===== src/rtl/mux_2to1_arbiter_if.sv =====
// -----------------------------------------------------------------------------
// mux_2to1_arbiter_if
//   Bundles the two requester handshakes and the shared mux output of the
//   2:1 round-robin arbiter.
//
//   Handshake: a requester raises x_req_i and keeps it high for as long as it
//   wants the datapath. x_gnt_o high means that side owns the datapath this
//   cycle, and x_data_i is sampled on every rising edge at which it owns it.
//   Dropping x_req_i gives up ownership at the next edge. The sampled word
//   appears on y_o one cycle later, qualified by y_vld_o.
//
//   Signals
//     a_req_i / b_req_i    requester wants the datapath
//     a_data_i / b_data_i  requester data, DATA_W bits
//     a_gnt_o / b_gnt_o    requester owns the datapath this cycle
//     sel_o                mux select: 0 = A, 1 = B
//     y_o                  registered mux output, DATA_W bits
//     y_vld_o              y_o holds data sampled under a grant
//
//   Modports
//     master  requester side: drives req/data, observes grants and output
//     slave   arbiter side: observes req/data, drives grants and output
// -----------------------------------------------------------------------------
interface mux_2to1_arbiter_if #(
   parameter int DATA_W = 8
);
   logic              a_req_i;
   logic [DATA_W-1:0] a_data_i;
   logic              b_req_i;
   logic [DATA_W-1:0] b_data_i;
   logic              a_gnt_o;
   logic              b_gnt_o;
   logic              sel_o;
   logic [DATA_W-1:0] y_o;
   logic              y_vld_o;

   modport master (
      output a_req_i, a_data_i, b_req_i, b_data_i,
      input  a_gnt_o, b_gnt_o, sel_o, y_o, y_vld_o
   );

   modport slave (
      input  a_req_i, a_data_i, b_req_i, b_data_i,
      output a_gnt_o, b_gnt_o, sel_o, y_o, y_vld_o
   );
endinterface


===== src/rtl/mux_2to1_arbiter.sv =====
// -----------------------------------------------------------------------------
// mux_2to1_arbiter
//   Round-robin arbiter for a 2:1 mux datapath shared by requesters A and B.
//   It is the only source of the mux select and registers the selected word.
//
//   Optional feature: define ARB_HOLD_LIMIT_EN to bound how long one side may
//   keep the grant while the other side is waiting (MAX_HOLD cycles). Without
//   it, the owner keeps the grant until it drops its request.
//
//   Ports
//     clk             rising-edge clock
//     reset_n         synchronous reset, active low
//     bus             mux_2to1_arbiter_if.slave (req/data in, gnt/sel/y out)
//     o_dbg_state     current FSM state (0 IDLE, 1 GNT_A, 2 GNT_B)
//     o_dbg_hold_cnt  consecutive-hold counter (always 0 without the limit)
// -----------------------------------------------------------------------------
module mux_2to1_arbiter #(
   parameter int  DATA_W   = 8,
   parameter int  MAX_HOLD = 4,
   localparam int HC_W     = (MAX_HOLD > 1) ? $clog2(MAX_HOLD) : 1
) (
   input  logic                clk,
   input  logic                reset_n,
   mux_2to1_arbiter_if.slave   bus,
   output logic [1:0]          o_dbg_state,
   output logic [HC_W-1:0]     o_dbg_hold_cnt
);

   typedef enum logic [1:0] {
      ST_IDLE  = 2'd0,
      ST_GNT_A = 2'd1,
      ST_GNT_B = 2'd2
   } state_t;

   state_t            r_state;
   state_t            w_next;
   logic              r_last;     // last owner: 0 = A, 1 = B
   logic              r_sel;
   logic [DATA_W-1:0] r_y;
   logic              r_y_vld;
   logic              w_hold_hit; // owner has used up its hold budget

`ifdef ARB_HOLD_LIMIT_EN
   localparam logic [HC_W-1:0] HOLD_LAST = HC_W'(MAX_HOLD - 1);

   logic [HC_W-1:0] r_hold_cnt;

   assign w_hold_hit = (r_hold_cnt == HOLD_LAST);

   // Counts the cycles the current owner has already held the grant;
   // restarts on every new grant and saturates at its last value.
   always_ff @(posedge clk) begin
      if (!reset_n) begin
         r_hold_cnt <= '0;
      end else if (w_next != ST_IDLE && w_next != r_state) begin
         r_hold_cnt <= '0;
      end else if (w_next != ST_IDLE && r_hold_cnt != HOLD_LAST) begin
         r_hold_cnt <= r_hold_cnt + 1'b1;
      end
   end

   assign o_dbg_hold_cnt = r_hold_cnt;
`else
   assign w_hold_hit     = 1'b0;
   assign o_dbg_hold_cnt = '0;
`endif

   // Next-state logic. A tie from IDLE goes to the side that did not own the
   // datapath last; an owner that drops its request hands straight over to a
   // waiting peer without passing through IDLE.
   always_comb begin
      w_next = r_state;
      case (r_state)
         ST_IDLE: begin
            if (bus.a_req_i && bus.b_req_i) w_next = r_last ? ST_GNT_A : ST_GNT_B;
            else if (bus.a_req_i)           w_next = ST_GNT_A;
            else if (bus.b_req_i)           w_next = ST_GNT_B;
            else                            w_next = ST_IDLE;
         end
         ST_GNT_A: begin
            if (bus.a_req_i) w_next = (bus.b_req_i && w_hold_hit) ? ST_GNT_B : ST_GNT_A;
            else if (bus.b_req_i) w_next = ST_GNT_B;
            else                  w_next = ST_IDLE;
         end
         ST_GNT_B: begin
            if (bus.b_req_i) w_next = (bus.a_req_i && w_hold_hit) ? ST_GNT_A : ST_GNT_B;
            else if (bus.a_req_i) w_next = ST_GNT_A;
            else                  w_next = ST_IDLE;
         end
         default: w_next = ST_IDLE;
      endcase
   end

   always_ff @(posedge clk) begin
      if (!reset_n) begin
         r_state <= ST_IDLE;
         r_last  <= 1'b1;   // B counts as last owner so A wins the first tie
         r_sel   <= 1'b0;
         r_y     <= '0;
         r_y_vld <= 1'b0;
      end else begin
         r_state <= w_next;
         // last and sel follow the owner; both hold while IDLE
         if (w_next == ST_GNT_A) begin
            r_last <= 1'b0;
            r_sel  <= 1'b0;
         end else if (w_next == ST_GNT_B) begin
            r_last <= 1'b1;
            r_sel  <= 1'b1;
         end
         // Datapath samples under the grant that is current at this edge
         case (r_state)
            ST_GNT_A: begin
               r_y     <= bus.a_data_i;
               r_y_vld <= 1'b1;
            end
            ST_GNT_B: begin
               r_y     <= bus.b_data_i;
               r_y_vld <= 1'b1;
            end
            default: r_y_vld <= 1'b0;
         endcase
      end
   end

   assign bus.a_gnt_o = (r_state == ST_GNT_A);
   assign bus.b_gnt_o = (r_state == ST_GNT_B);
   assign bus.sel_o   = r_sel;
   assign bus.y_o     = r_y;
   assign bus.y_vld_o = r_y_vld;
   assign o_dbg_state = r_state;

endmodule


===== src/flat_wrapper.sv =====
// flat-port wrapper written by rule: the top's interface ports become plain ports
module mux_2to1_arbiter_flat 
#(
   parameter int  DATA_W   = 8,
   parameter int  MAX_HOLD = 4,
   localparam int HC_W     = (MAX_HOLD > 1) ? $clog2(MAX_HOLD) : 1
)
  (clk, reset_n, o_dbg_state, o_dbg_hold_cnt, bus_a_req_i, bus_a_data_i, bus_b_req_i, bus_b_data_i, bus_a_gnt_o, bus_b_gnt_o, bus_sel_o, bus_y_o, bus_y_vld_o);
  mux_2to1_arbiter_if #(.DATA_W(DATA_W)) bus_i ();
  input  logic clk;
  input  logic reset_n;
  output logic [1:0] o_dbg_state;
  output logic [HC_W-1:0] o_dbg_hold_cnt;
  input wire logic [$bits(bus_i.a_req_i)-1:0] bus_a_req_i;
  input wire logic [$bits(bus_i.a_data_i)-1:0] bus_a_data_i;
  input wire logic [$bits(bus_i.b_req_i)-1:0] bus_b_req_i;
  input wire logic [$bits(bus_i.b_data_i)-1:0] bus_b_data_i;
  output wire logic [$bits(bus_i.a_gnt_o)-1:0] bus_a_gnt_o;
  output wire logic [$bits(bus_i.b_gnt_o)-1:0] bus_b_gnt_o;
  output wire logic [$bits(bus_i.sel_o)-1:0] bus_sel_o;
  output wire logic [$bits(bus_i.y_o)-1:0] bus_y_o;
  output wire logic [$bits(bus_i.y_vld_o)-1:0] bus_y_vld_o;
  assign bus_i.a_req_i = bus_a_req_i;
  assign bus_i.a_data_i = bus_a_data_i;
  assign bus_i.b_req_i = bus_b_req_i;
  assign bus_i.b_data_i = bus_b_data_i;
  assign bus_a_gnt_o = bus_i.a_gnt_o;
  assign bus_b_gnt_o = bus_i.b_gnt_o;
  assign bus_sel_o = bus_i.sel_o;
  assign bus_y_o = bus_i.y_o;
  assign bus_y_vld_o = bus_i.y_vld_o;
  mux_2to1_arbiter #(.DATA_W(DATA_W), .MAX_HOLD(MAX_HOLD)) u_core (.clk(clk), .reset_n(reset_n), .bus(bus_i), .o_dbg_state(o_dbg_state), .o_dbg_hold_cnt(o_dbg_hold_cnt));
endmodule

===== config.mk =====
export PLATFORM = asap7
export DESIGN_NAME = mux_2to1_arbiter_flat
export DESIGN_NICKNAME = d
export VERILOG_FILES = /design/src/rtl/mux_2to1_arbiter_if.sv /design/src/rtl/mux_2to1_arbiter.sv /design/src/flat_wrapper.sv
export SDC_FILE = /design/constraint.sdc
export NUM_CORES = 1
export LEC_CHECK = 0
export ABC_AREA = 1
export BUFFER_PORTS_ARGS = -buffer_cell BUFx2_ASAP7_75t_R
export CAP_MARGIN = 10
export CELL_PAD_IN_SITES_DETAIL_PLACEMENT = 1
export CELL_PAD_IN_SITES_GLOBAL_PLACEMENT = 1
export CORE_MARGIN = 2.5
export CORE_UTILIZATION = 28
export CORNER = BC
export CTS_CLUSTER_DIAMETER = 20
export DETAILED_ROUTE_END_ITERATION = 10
export PLACE_DENSITY = 0.68
export SLEW_MARGIN = 40
export SYNTH_ARGS = -nofsm -noshare
export SYNTH_HDL_FRONTEND = slang
export SYNTH_SLANG_ARGS = --single-unit

===== constraint.sdc =====
# times in ps, capacitances in fF
create_clock -name clk -period 270 [get_ports clk]
set_clock_uncertainty 15 [all_clocks]
set_input_delay 27 -clock clk [delete_from_list [all_inputs] [get_ports clk]]
set_output_delay 27 -clock clk [all_outputs]
set_load 2 [all_outputs]

---- Word-level counts from Yosys, hierarchy flattened ----
Cells that the tools add are included.
storage, ports and cells
  register bits after elaboration ......... 13
  bits of input ports ..................... 20
  output and inout port bits .............. 16
operators by class
  eq/ne operators ......................... 4
  mux-type cells .......................... 11
  bitwise operators ....................... 1
  reduce and logical (&&, ||, !) cells .... 6
operators by type and width
  kind                                                 count
  one-hot mux 8 bit (2 select lines)                   1
  2-to-1 mux 2 bit                                     5
  one-hot mux 2 bit (3 select lines)                   1
  equality test 2 x 1 -> 1 bit, second input constant  2
  equality test 2 bit, second input constant           2
  2-to-1 mux 1 bit                                     4
  nonzero test 2 bit                                   2
  OR reduction 2 bit                                   2
  zero test 2 bit                                      1
  logical AND 1 bit                                    1
  inverter 1 bit                                       1

---- Depth between registers and ports, before layout ----
Gate-level depths: netlist of run 1.
  word-level depth ........................ 7
  gate-level depth with buffers ........... 6
  depth with buffers taken out ............ 5

---- Least setup slack after synthesis of run 1 ----
No wires, ideal clock.
  path type ............................... reg2reg
  start point ............................. reg u_core.r_state[1], in the netlist u_core.o_dbg_state[1]
  end point ............................... reg u_core.r_y[0], in the netlist u_core.bus.y_o[0]
  setup time .............................. 11.6 ps
  arrival ................................. 135.3 ps
  slack ................................... 108.2 ps
  stages on the path, launching flop included .. 7
  buffers on the path ..................... 1
  clock period less this slack ............ 161.8 ps
  cells stage by stage .................... DFFHQNx1 > BUFx6f > INVx5 > NOR2x2 > NOR2x2 > NAND2x1 > AOI21x1
on the way
  cells in the longest elaborated chain, start to end .. 2
  elaborated cells on any way between the ends .. 4
ends and longest elaborated chain
  what                                                                      RTL line                 text
  from (decl)                                                               mux_2to1_arbiter.sv:35   state_t r_state;
  from (signal assigned)                                                    mux_2to1_arbiter.sv:102  r_state <= w_next;
  equality test 2 x 1 -> 1 bit *                                            -
  net bus_a_gnt_o                                                           flat_wrapper.sv:18       output wire logic [$bits(bus_i.a_gnt_o)-1:0] bus_a_gnt_o;
  one-hot mux 8 bit (2 select lines) or nonzero test 2 bit (tied branches)  -
  to (signal assigned)                                                      mux_2to1_arbiter.sv:114  r_y <= bus.a_data_i;
  to (signal assigned)                                                      mux_2to1_arbiter.sv:118  r_y <= bus.b_data_i;
  to (decl)                                                                 mux_2to1_arbiter.sv:39   logic [DATA_W-1:0] r_y;
The timed path passes the listed nets; every way through them passes the cells marked *.
A chain may end at the register's enable or synchronous reset.

---- Worst setup path after layout of run 1 ----
  start point ............................. reg u_core.r_state[0], in the netlist u_core.o_dbg_state[0]
  end point ............................... out bus_b_gnt_o
on the way
  cells in the longest elaborated chain, start to end .. 1
ends and longest elaborated chain
  what                 RTL line                 text
  equality test 2 bit  mux_2to1_arbiter.sv:127  assign bus.b_gnt_o = (r_state == ST_GNT_B);
  to (decl)            flat_wrapper.sv:19       output wire logic [$bits(bus_i.b_gnt_o)-1:0] bus_b_gnt_o;
No other way between the ends.

==> results of run 1 <==
## layout make-up
class	count	area, µm²
repair buffers	50	3.645
multi-input cells	43	5.001
inverters	16	0.8019
fillers	244	18.84
flip-flops and latches	13	3.791
tie cells	2	0.08748
clock buffers	4	0.2916
well taps	42	1.225
## cell usage in the layout (no fill, tap or decap), types with 2 or more instances in the layout
cell type  instances
AOI21x1           10
AOI22x1            8
BUFx2             54
DFFHQNx1          13
INVx1             14
NAND2x1           10
NOR2x1             4
NOR2x2             3
OAI21x1            3
TIELOx1            2
## sequential cells by signal (all words and copies together) (netlist names)
name	cells
u_core.o_dbg_state	2
u_core.bus.sel_o	1
u_core.r_last	1
u_core.bus.y_vld_o	1
u_core.bus.y_o	8
## power groups by stage
stage / clock network (W) / registers, W / logic [W]
after floorplan: 0 / 0.0000839 / 0.0000365
after detailed placement: 0 / 0.0000860 / 0.0000497
after CTS: 0.0000444 / 0.0000833 / 0.0000561
after global placement: 0 / 0.0000859 / 0.0000494
final: 0.0000433 / 0.0000833 / 0.0000555
after global routing: 0.0000465 / 0.0000835 / 0.0000586
## per-layer routing
layer	global-route usage [%]	part of all wire, %	vias up
M7	0	0	-
M6	0	0	0
M5	2.333	11	0
M4	1.437	8.5	24
M3	5.888	48	43
M2	4.829	32	429
M1	-	-	344
## repair_timing
item,in CTS,in global routing
endpoints found under the setup margin,0,0
gates resized for setup,0,0
endpoints found under the hold margin,10,0
hold buffers,17,0
## kinds of logic after synthesis
kind of cell,synth area share (%)
AOI/OAI and AO/OA,29.74
buffers and inverters,12.93
DFF,37.36
other,0.4310
and+or+nand+nor,19.54
## how the worst min path moves through the flow
stage | from | end | cells after the start
global placement | reset_n | u_core.r_last$_SDFFE_PN1P_ | 2
detailed placement | reset_n | u_core.r_last$_SDFFE_PN1P_ | 2
finish | reset_n | u_core.r_last$_SDFFE_PN1P_ | 3
global route | reset_n | u_core.r_last$_SDFFE_PN1P_ | 3
CTS | reset_n | u_core.r_last$_SDFFE_PN1P_ | 3
floorplan | reset_n | u_core.r_last$_SDFFE_PN1P_ | 1
## tightest hold or removal path, delay by kind of cell
| family | cells | cell delay [ps] |
|---|---|---|
| buf+inv | 2 | 25 |
| simple gates | 1 | 8 |
## through the flow
stage	cells	instance area (µm²)	setup slack (ps)	power, W
detailed placement	149	13.31	86.65	0.0001357
global placement	149	13.31	89.89	0.0001353
CTS	170	14.84	69.50	0.0001838
floorplan	79	10.19	108.2	0.0001204
finish	170	14.84	68.87	0.0001821
global route	170	14.84	65.46	0.0001885
==> impl_metrics.yaml, run 1 <==
pwr:
  p_comb_share_pct: 30.4
  power_density_nw_per_um2: 12270
  power_switching_share_pct: 32.06
  p_leak_nw: 8.296
  ir_drop_mv: 2.975
  p_sw_w: 0.00005840
  intPower_w: 0.0001237
  seq_power_share_pct: 45.8
  clkPwrFrac_pct: 23.8
timing:
  setup_viol: 0
  maxSlewHeadroom_pct: 68.94
  worst_pin_slew_ps: 99.39
  fmax_mhz: 4972
  finalSetupTns_ps: 0
  finalHoldViolCount: 0
  drv_slew: 0
  fin_crit_ps: 201.1
  fin_crit_sh_pct: 74.49
  holdWs_ps: 2.153
  rsz0062_at_grt: "no"
critical_path:
  crit_fanout: 10
  critical_path.cell_chain: "INVx4, NOR2x2, BUFx2"
  crit_path_start_kind: "register"
  worst_path_largest_cell_delay_ps: 60
  cp-endpoint: "bus_b_gnt_o"
  crit_buf_inv: 2
  crit_arrival_ps: 159
  rrSetupSlack_ps: 87
  crit_cells: 3
  critical_path.startpoint: "u_core.o_dbg_state[0]$_SDFF_PN0_"
  reg2reg_to: "u_core.bus.y_o[5]$_SDFFE_PN0P_"
  crit_required_ps: 228
  rr_worst_depth: 5
  end_kind: "output pin"
  cpLargestDelayFamily: "flip-flops"
  crit_type: "reg2out"
  r2r-start: "u_core.o_dbg_state[0]$_SDFF_PN0_"
  critical_path.slowest_cell: "DFFHQNx1"
route:
  route.detailed.drc: 0
  wl_um: 284
  drt-initial-drc-count: 3
  vias_per_cell: 4.941
  routedWlPerCell_um: 1.671
  vias: 840
  wl_m2_um: 90
  antenna_left: 0
  firstDrtPassIters: 2
  dr_wl_m3_um: 137
  route.m4.wl_um: 24
clocking:
  postCtsSetupBuffers: 0
  htree_levels: 1
  cts_sinks: 13
  insertion_delay_ps: 30
  clock-root-buffer: "BUFx2"
  cts_tree: "built"
  clk_pin_slew_ps: 17
  cts_buffers: 3
  cts_buffer_depth: 2
grt:
  grt_remaining_overflow: 0
  grt_pass1_vias: 906
  grt_usage_pct: 2.940
  grt_max_degree: 12
  grt_pass1_wl_um: 446
synth:
  synth.avg_cell_area_um2: 0.1301
  synth-seq-cells: 13
  synth_most_common_cell: "INVx1"
  synthTopCellsByArea: "DFFHQNx1, AOI22x1, AOI21x1, NAND2x1, INVx1"
  synth.largest_area_cell: "DFFHQNx1"
  syn-cell-area_um2: 10.15
  synth_flop_cell: "DFFHQNx1"
  synth_cell_types: 18
  synthArstFlopShare_pct: 0
  synth_top_area_share_pct: 37.36
  syn_inst: 78
  yosysSeqAreaShare_pct: 37.36
  synthTopCellsByCount: "INVx1, DFFHQNx1, AOI21x1, NAND2x1, AOI22x1"
  yosysWarnings: 1
final_layout:
  finish.net_count: 149
  area_growth_pct: 46.26
  final_util_pct: 44.07
  drive_above_1_share_pct: 46.88
  antenna_cells: 0
placed_design:
  gp_congestion: 0.4728
  place_hpwl_um: 240.8
  portBuffers: 33
die:
  fp.dieH_um: 11.02
  rows: 21
  io_pins: 36
  start_util_pct: 30.13
  die_area_um2: 121.4
  chipWidth_um: 11.02
  core_um2: 33.68
status:
  outcome: "finished clean"
min_path:
  hp-class: "in2reg"
flow_run:
  drv_cap: 0
Note: power is estimated with default switching activity, not from simulation.
==> inputs of run 2 (changes only) <==
- ABC_AREA: 1 -> 0
- PLACE_DENSITY: 0.68 -> 0.7
- clock period: 270 -> 165 ps (I/O delays scaled with it)
==> run 2 against run 1 <==
Against the previous run:
- die area increased by 6.3%
- first-iteration DRC count increased to 4.0 times the previous value
- power increased by 94%
- global-route usage increased by 0.28 points
- clock-buffer cell count unchanged
- via count increased by 12%
- synthesized cell count increased by 27%
- combinational power increased by 150%
- register-to-register slack got worse by 86 ps
- critical endpoint is now u_core.bus.y_o[0]$_SDFFE_PN0P_
- non-clock buffer count decreased by 7
- clock power increased by 68%
==> impl_metrics.yaml, run 2 <==
route:
  drt-initial-drc-count: 12
  routedWlPerCell_um: 1.826
  route.detailed.drc: 0
  vias: 944
  wl_um: 336
  firstDrtPassIters: 2
  vias_per_cell: 5.130
  antenna_left: 0
final_layout:
  layout_commonest_cell: "BUFx2"
  final_cell_mix: "BUFx2, AND2x2, INVx1"
  area_growth_pct: 40.36
  nFillCells: 276
  largest_reg_flops: 8
  antenna_cells: 0
  finish.net_count: 161
  finalInstanceArea_um2: 15.92
  drive_above_1_share_pct: 66.43
clocking:
  cts_sinks: 13
  cts_buffer_depth: 2
  clk_pin_slew_ps: 18
  insertion_delay_ps: 31
  cts_tree: "built"
  htree_levels: 1
  clock-root-buffer: "BUFx2"
  cts_buffers: 3
critical_path:
  crit_required_ps: 180
  crit_type: "reg2reg"
  critical_path.startpoint: "u_core.o_dbg_state[1]$_SDFF_PN0_"
  crit_fanout: 16
  r2r-start: "u_core.o_dbg_state[1]$_SDFF_PN0_"
  reg2reg_to: "u_core.bus.y_o[0]$_SDFFE_PN0P_"
  crit_path_start_kind: "register"
  rr_worst_depth: 5
  critical_path.cell_chain: "BUFx6f, BUFx12f, AND2x2, OR3x1, OA211x2"
  end_kind: "register"
  cp-endpoint: "u_core.bus.y_o[0]$_SDFFE_PN0P_"
  critical_path.slowest_cell: "DFFHQNx2"
  rrSetupSlack_ps: 0.6
  worst_path_largest_cell_delay_ps: 55
  crit_arrival_ps: 180
synth:
  synthTopCellsByCount: "AND2x2, DFFHQNx1, INVx1, OA211x2"
  synth_cell_types: 19
  synthArstFlopShare_pct: 0
  yosysSeqAreaShare_pct: 33.42
  synthTopCellsByArea: "DFFHQNx1, AND2x2, OA211x2, AO21x1, OR3x1"
  synth.largest_area_cell: "DFFHQNx1"
  synth-seq-cells: 13
  synth_most_common_cell: "AND2x2"
  yosysWarnings: 1
  synth_top_area_share_pct: 33.42
  synth_flop_cell: "DFFHQNx1"
  syn-cell-area_um2: 11.34
  synth.avg_cell_area_um2: 0.1146
  syn_inst: 99
timing:
  finalHoldViolCount: 0
  maxSlewHeadroom_pct: 89.21
  drv_slew: 0
  holdWs_ps: 7.465
  finalSetupTns_ps: 0
  rsz0062_at_grt: "yes"
  fin_crit_sh_pct: 99.65
  setup_viol: 0
  worst_pin_slew_ps: 34.52
  fin_crit_ps: 164.4
  fmax_mhz: 6082
grt:
  grt_usage_pct: 3.216
  grt_max_degree: 17
  grt_pass1_vias: 982
  grt_pass1_wl_um: 502
  grt_remaining_overflow: 0
placed_design:
  gp_congestion: 0.4861
  place_area_um2: 14.41
  portBuffers: 33
  place_hpwl_um: 248.7
die:
  chipWidth_um: 11.36
  io_pins: 36
  start_util_pct: 30.22
  die_area_um2: 129.1
  core_um2: 37.53
  fp.dieH_um: 11.36
  rows: 22
pwr:
  ir_drop_mv: 4.016
  power_density_nw_per_um2: 22150
  p_leak_nw: 11.34
min_path:
  hold_path_depth: 3
  hp-class: "in2reg"
status:
  outcome: "finished clean"
flow_run:
  drv_cap: 0
run 2: cell count changes after synthesis, moves of 2 or more:
cell     previous run  this run
AND2x2              0        26
AOI21x1            10         0
NAND2x1            10         3
OR3x1               0         8
OA211x2             0         9
AOI22x1             8         0
NOR2x1              4         1
OAI21x1             3         0
NOR2x2              3         0
OA21x2              1         4
AND2x4              0         2
AO21x1              1         8
run 2: critical path, delay by kind of cell, from the launching register on:
| kind | cells | cell delay, ps |
|---|---|---|
| buffers and inverters | 2 | 34 |
| flip-flops | 1 | 55 |
| AO/OA/AOI/OAI | 1 | 25 |
| AND/OR/NAND/NOR | 2 | 33 |
run 2: timing repair:
| action | 4_1_cts | 5_1_grt |
|---|---|---|
| setup buffers | 5 | 1 |
| setup endpoints to repair | 2 | 10 |
| endpoints found under the hold margin | 3 | 0 |
| gates cloned | 1 | 0 |
| hold buffers | 2 | 0 |
| resized for setup | 7 | 5 |
run 2: per-stage QoR:
step           std cells  power (W)  utilization, %  setup WS, ps
6_report             184  0.0003527           42.42        0.5804
3_3_place_gp         171  0.0002669           38.38         7.407
4_1_cts              183  0.0003505           41.53       -0.9112
3_5_place_dp         171  0.0002688           38.38         4.909
2_1_floorplan        100  0.0002416               -         10.70
5_1_grt              184  0.0003657           42.42        -3.038
run 2: where the power goes:
group          switching, W  leakage [nW]  internal [W]
sequential       0.00000695          2.16      0.000137
combinational     0.0000558          9.00     0.0000799
clock             0.0000407         0.174     0.0000323
total              0.000103          11.3      0.000249
run 2: cell type report:
type                    count  area [µm²]  share of cell area [%]
multi-input cells          62       5.949                   37.36
repair buffers             43       3.674                   23.08
inverters                  15      0.7436                   4.670
flip-flops and latches     13       3.820                   23.99
tie cells                   2     0.08748                  0.5494
clock buffers               4      0.2916                   1.831
repair inverters            1     0.07290                  0.4579
well taps                  44       1.283                   8.059
run 2: metal layers:
metal  GRT usage, %  vias to the layer above  wire (µm)
M1                -                      393          -
M2            6.962                      479        138
M3            4.872                       54        127
M4            2.063                       18         40
M5            2.140                        0         30
M6                0                        0          0
M7                0                        -          0
run 2: kinds of logic after synthesis:
logic type / share of synthesized area (%)
AND/OR/NAND/NOR: 31.88
buffers and inverters: 14.27
AO/OA/AOI/OAI: 20.05
flip-flops: 33.42
other: 0.3856
run 2: worst min-delay path by stage:
stage	startpoint	to	slack [ps]
2_1_floorplan	reset_n	u_core.o_dbg_state[0]$_SDFF_PN0_	5
3_3_place_gp	reset_n	u_core.bus.y_vld_o$_SDFF_PN0_	31
3_5_place_dp	reset_n	u_core.bus.y_vld_o$_SDFF_PN0_	31
4_1_cts	reset_n	u_core.bus.y_vld_o$_SDFF_PN0_	6
5_1_grt	reset_n	u_core.bus.y_vld_o$_SDFF_PN0_	7
6_report	reset_n	u_core.bus.y_vld_o$_SDFF_PN0_	7
==> inputs of run 3 (changes only) <==
- clock period: 165 -> 134 ps (I/O delays scaled with it)
==> run 3 against run 2 <==
Against the previous run:
- the flow now finishes with violations (negative setup slack)
- sequential power rose by 23%
- register-to-register slack got worse by 28 ps
- clock power rose by 23%
- utilization rose by 4.8 points
- setup slack got worse by 28 ps
- power rose by 32%
- worst hold slack got worse by 3.7 ps
==> impl_metrics.yaml, run 3 (same netlist as run 2, synthesis figures left out) <==
status:
  outcome: "complete, but fails checks"
  violations: "negative setup slack"
die:
  rows: 22
  core_um2: 37.53
  chipWidth_um: 11.36
  die_area_um2: 129.1
  io_pins: 36
  fp.dieH_um: 11.36
  start_util_pct: 30.22
grt:
  grtUsagem4_pct: 2.127
  grt_usage_pct: 3.286
  grt_pass1_vias: 1058
  grt_remaining_overflow: 0
  globalRoutem2Util_pct: 6.348
  grt_pass1_wl_um: 523
  grt_max_degree: 14
  use_m3_pct: 6.030
  grt.busiest_layer: "M2"
final_layout:
  area_growth_pct: 56.17
  largest_reg_flops: 8
  finish.net_count: 171
  drive_above_1_share_pct: 68.67
  final_util_pct: 47.20
  antenna_cells: 0
  final_cell_mix: "BUFx2, AND2x2, BUFx6f"
  layout_commonest_cell: "BUFx2"
  finalInstanceArea_um2: 17.71
pwr:
  ir_drop_mv: 6.315
  power_density_nw_per_um2: 26310
  p_leak_nw: 13.46
critical_path:
  crit_fanout: 4
  crit_arrival_ps: 133
  crit_path_start_kind: "register"
  end_kind: "output pin"
  crit_type: "reg2out"
  crit_required_ps: 106
route:
  firstDrtPassIters: 2
  route.m4.wl_um: 41
  route.detailed.drc: 0
  antenna_left: 0
  vias: 1017
  routedWlPerCell_um: 1.794
  dr_wl_m3_um: 147
  vias_per_cell: 5.242
  drt-initial-drc-count: 20
  wl_m2_um: 130
  wl_um: 348
clocking:
  clk_pin_slew_ps: 17
  cts_sinks: 13
  clock-root-buffer: "BUFx2"
  htree_levels: 1
  insertion_delay_ps: 30
  cts_buffer_depth: 2
  cts_buffers: 3
  cts_tree: "built"
timing:
  fin_crit_sh_pct: 120.5
  fmax_mhz: 6193
  maxSlewHeadroom_pct: 89.11
  rsz0062_at_grt: "yes"
  setup_viol: 16
  fin_crit_ps: 161.5
  drv_slew: 0
  setup_slack_ps: -27.46
  worst_pin_slew_ps: 34.85
  finalHoldViolCount: 0
placed_design:
  gp_congestion: 0.4964
  place_hpwl_um: 252.5
  place_area_um2: 14.76
  portBuffers: 33
flow_run:
  drv_cap: 0
min_path:
  hp-class: "in2reg"
==> run 3: through the flow <==
stage	std cells	worst slack (ps)	setup TNS, ps	hold slack [ps]	power (W)
detailed placement	175	-23.90	-259.2	27.53	0.0003368
CTS	194	-27.62	-349.5	3.406	0.0004681
global route	194	-32.16	-411.3	3.767	0.0004832
floorplan	100	-20.30	-228.1	1.997	0.0002975
global placement	175	-21.78	-232.0	27.56	0.0003344
finish	194	-27.46	-355.1	3.788	0.0004660
==> run 3: final timing paths <==
| check | startpoint | to | slack [ps] | cells after the start |
|---|---|---|---|---|
| worst max-delay path | u_core.o_dbg_state[1]$_SDFF_PN0_ | bus_b_gnt_o | -27 | 4 |
| worst min-delay path | bus_a_req_i | u_core.o_dbg_state[0]$_SDFF_PN0_ | 4 | 4 |
| worst max register to register | u_core.o_dbg_state[1]$_SDFF_PN0_ | u_core.bus.y_o[3]$_SDFFE_PN0P_ | -27 | 6 |
| worst min register to register | u_core.bus.sel_o$_SDFFE_PP0P_ | u_core.bus.sel_o$_SDFFE_PP0P_ | 37 | 2 |
==> run 3: power by group <==
part / total [W] / leakage (nW) / internal (W) / switching (W)
Sequential: 0.000177 / 2.16 / 0.000169 / 0.00000858
Clock: 0.0000895 / 0.174 / 0.0000397 / 0.0000498
Combinational: 0.000199 / 11.1 / 0.000123 / 0.0000760
Total: 0.000466 / 13.5 / 0.000332 / 0.000134
==> run 3: cell type report <==
cell class	instances	area, µm²
inverter	15	0.7436
multi-input combinational	62	6.415
tie	2	0.08748
tap	44	1.283
fill	281	19.81
clock buffer	4	0.2916
sequential	13	3.820
timing repair buffer	54	5.074
==> run 3: metal layers <==
layer | share of wire, % | up-vias
M5 | 8.3 | 0
M1 | - | 413
M4 | 12 | 15
M3 | 42 | 61
M2 | 37 | 528
M7 | 0 | -
M6 | 0 | 0
==> run 3: timing repair <==
| item | 4_1_cts | 5_1_grt |
|---|---|---|
| hold buffers | 2 | 0 |
| gates cloned | 1 | 0 |
| gates resized for setup | 32 | 2 |
| setup endpoints to repair | 16 | 16 |
| hold endpoints to repair | 4 | 0 |
| pin swaps | 5 | 3 |
| setup buffers | 12 | 0 |
==> run 3: critical path, cell delays in order (launching register included) <==
cell      delay, ps
DFFHQNx2         52
INVx4            11
BUFx6f           13
AND2x4           13
BUFx6f           11
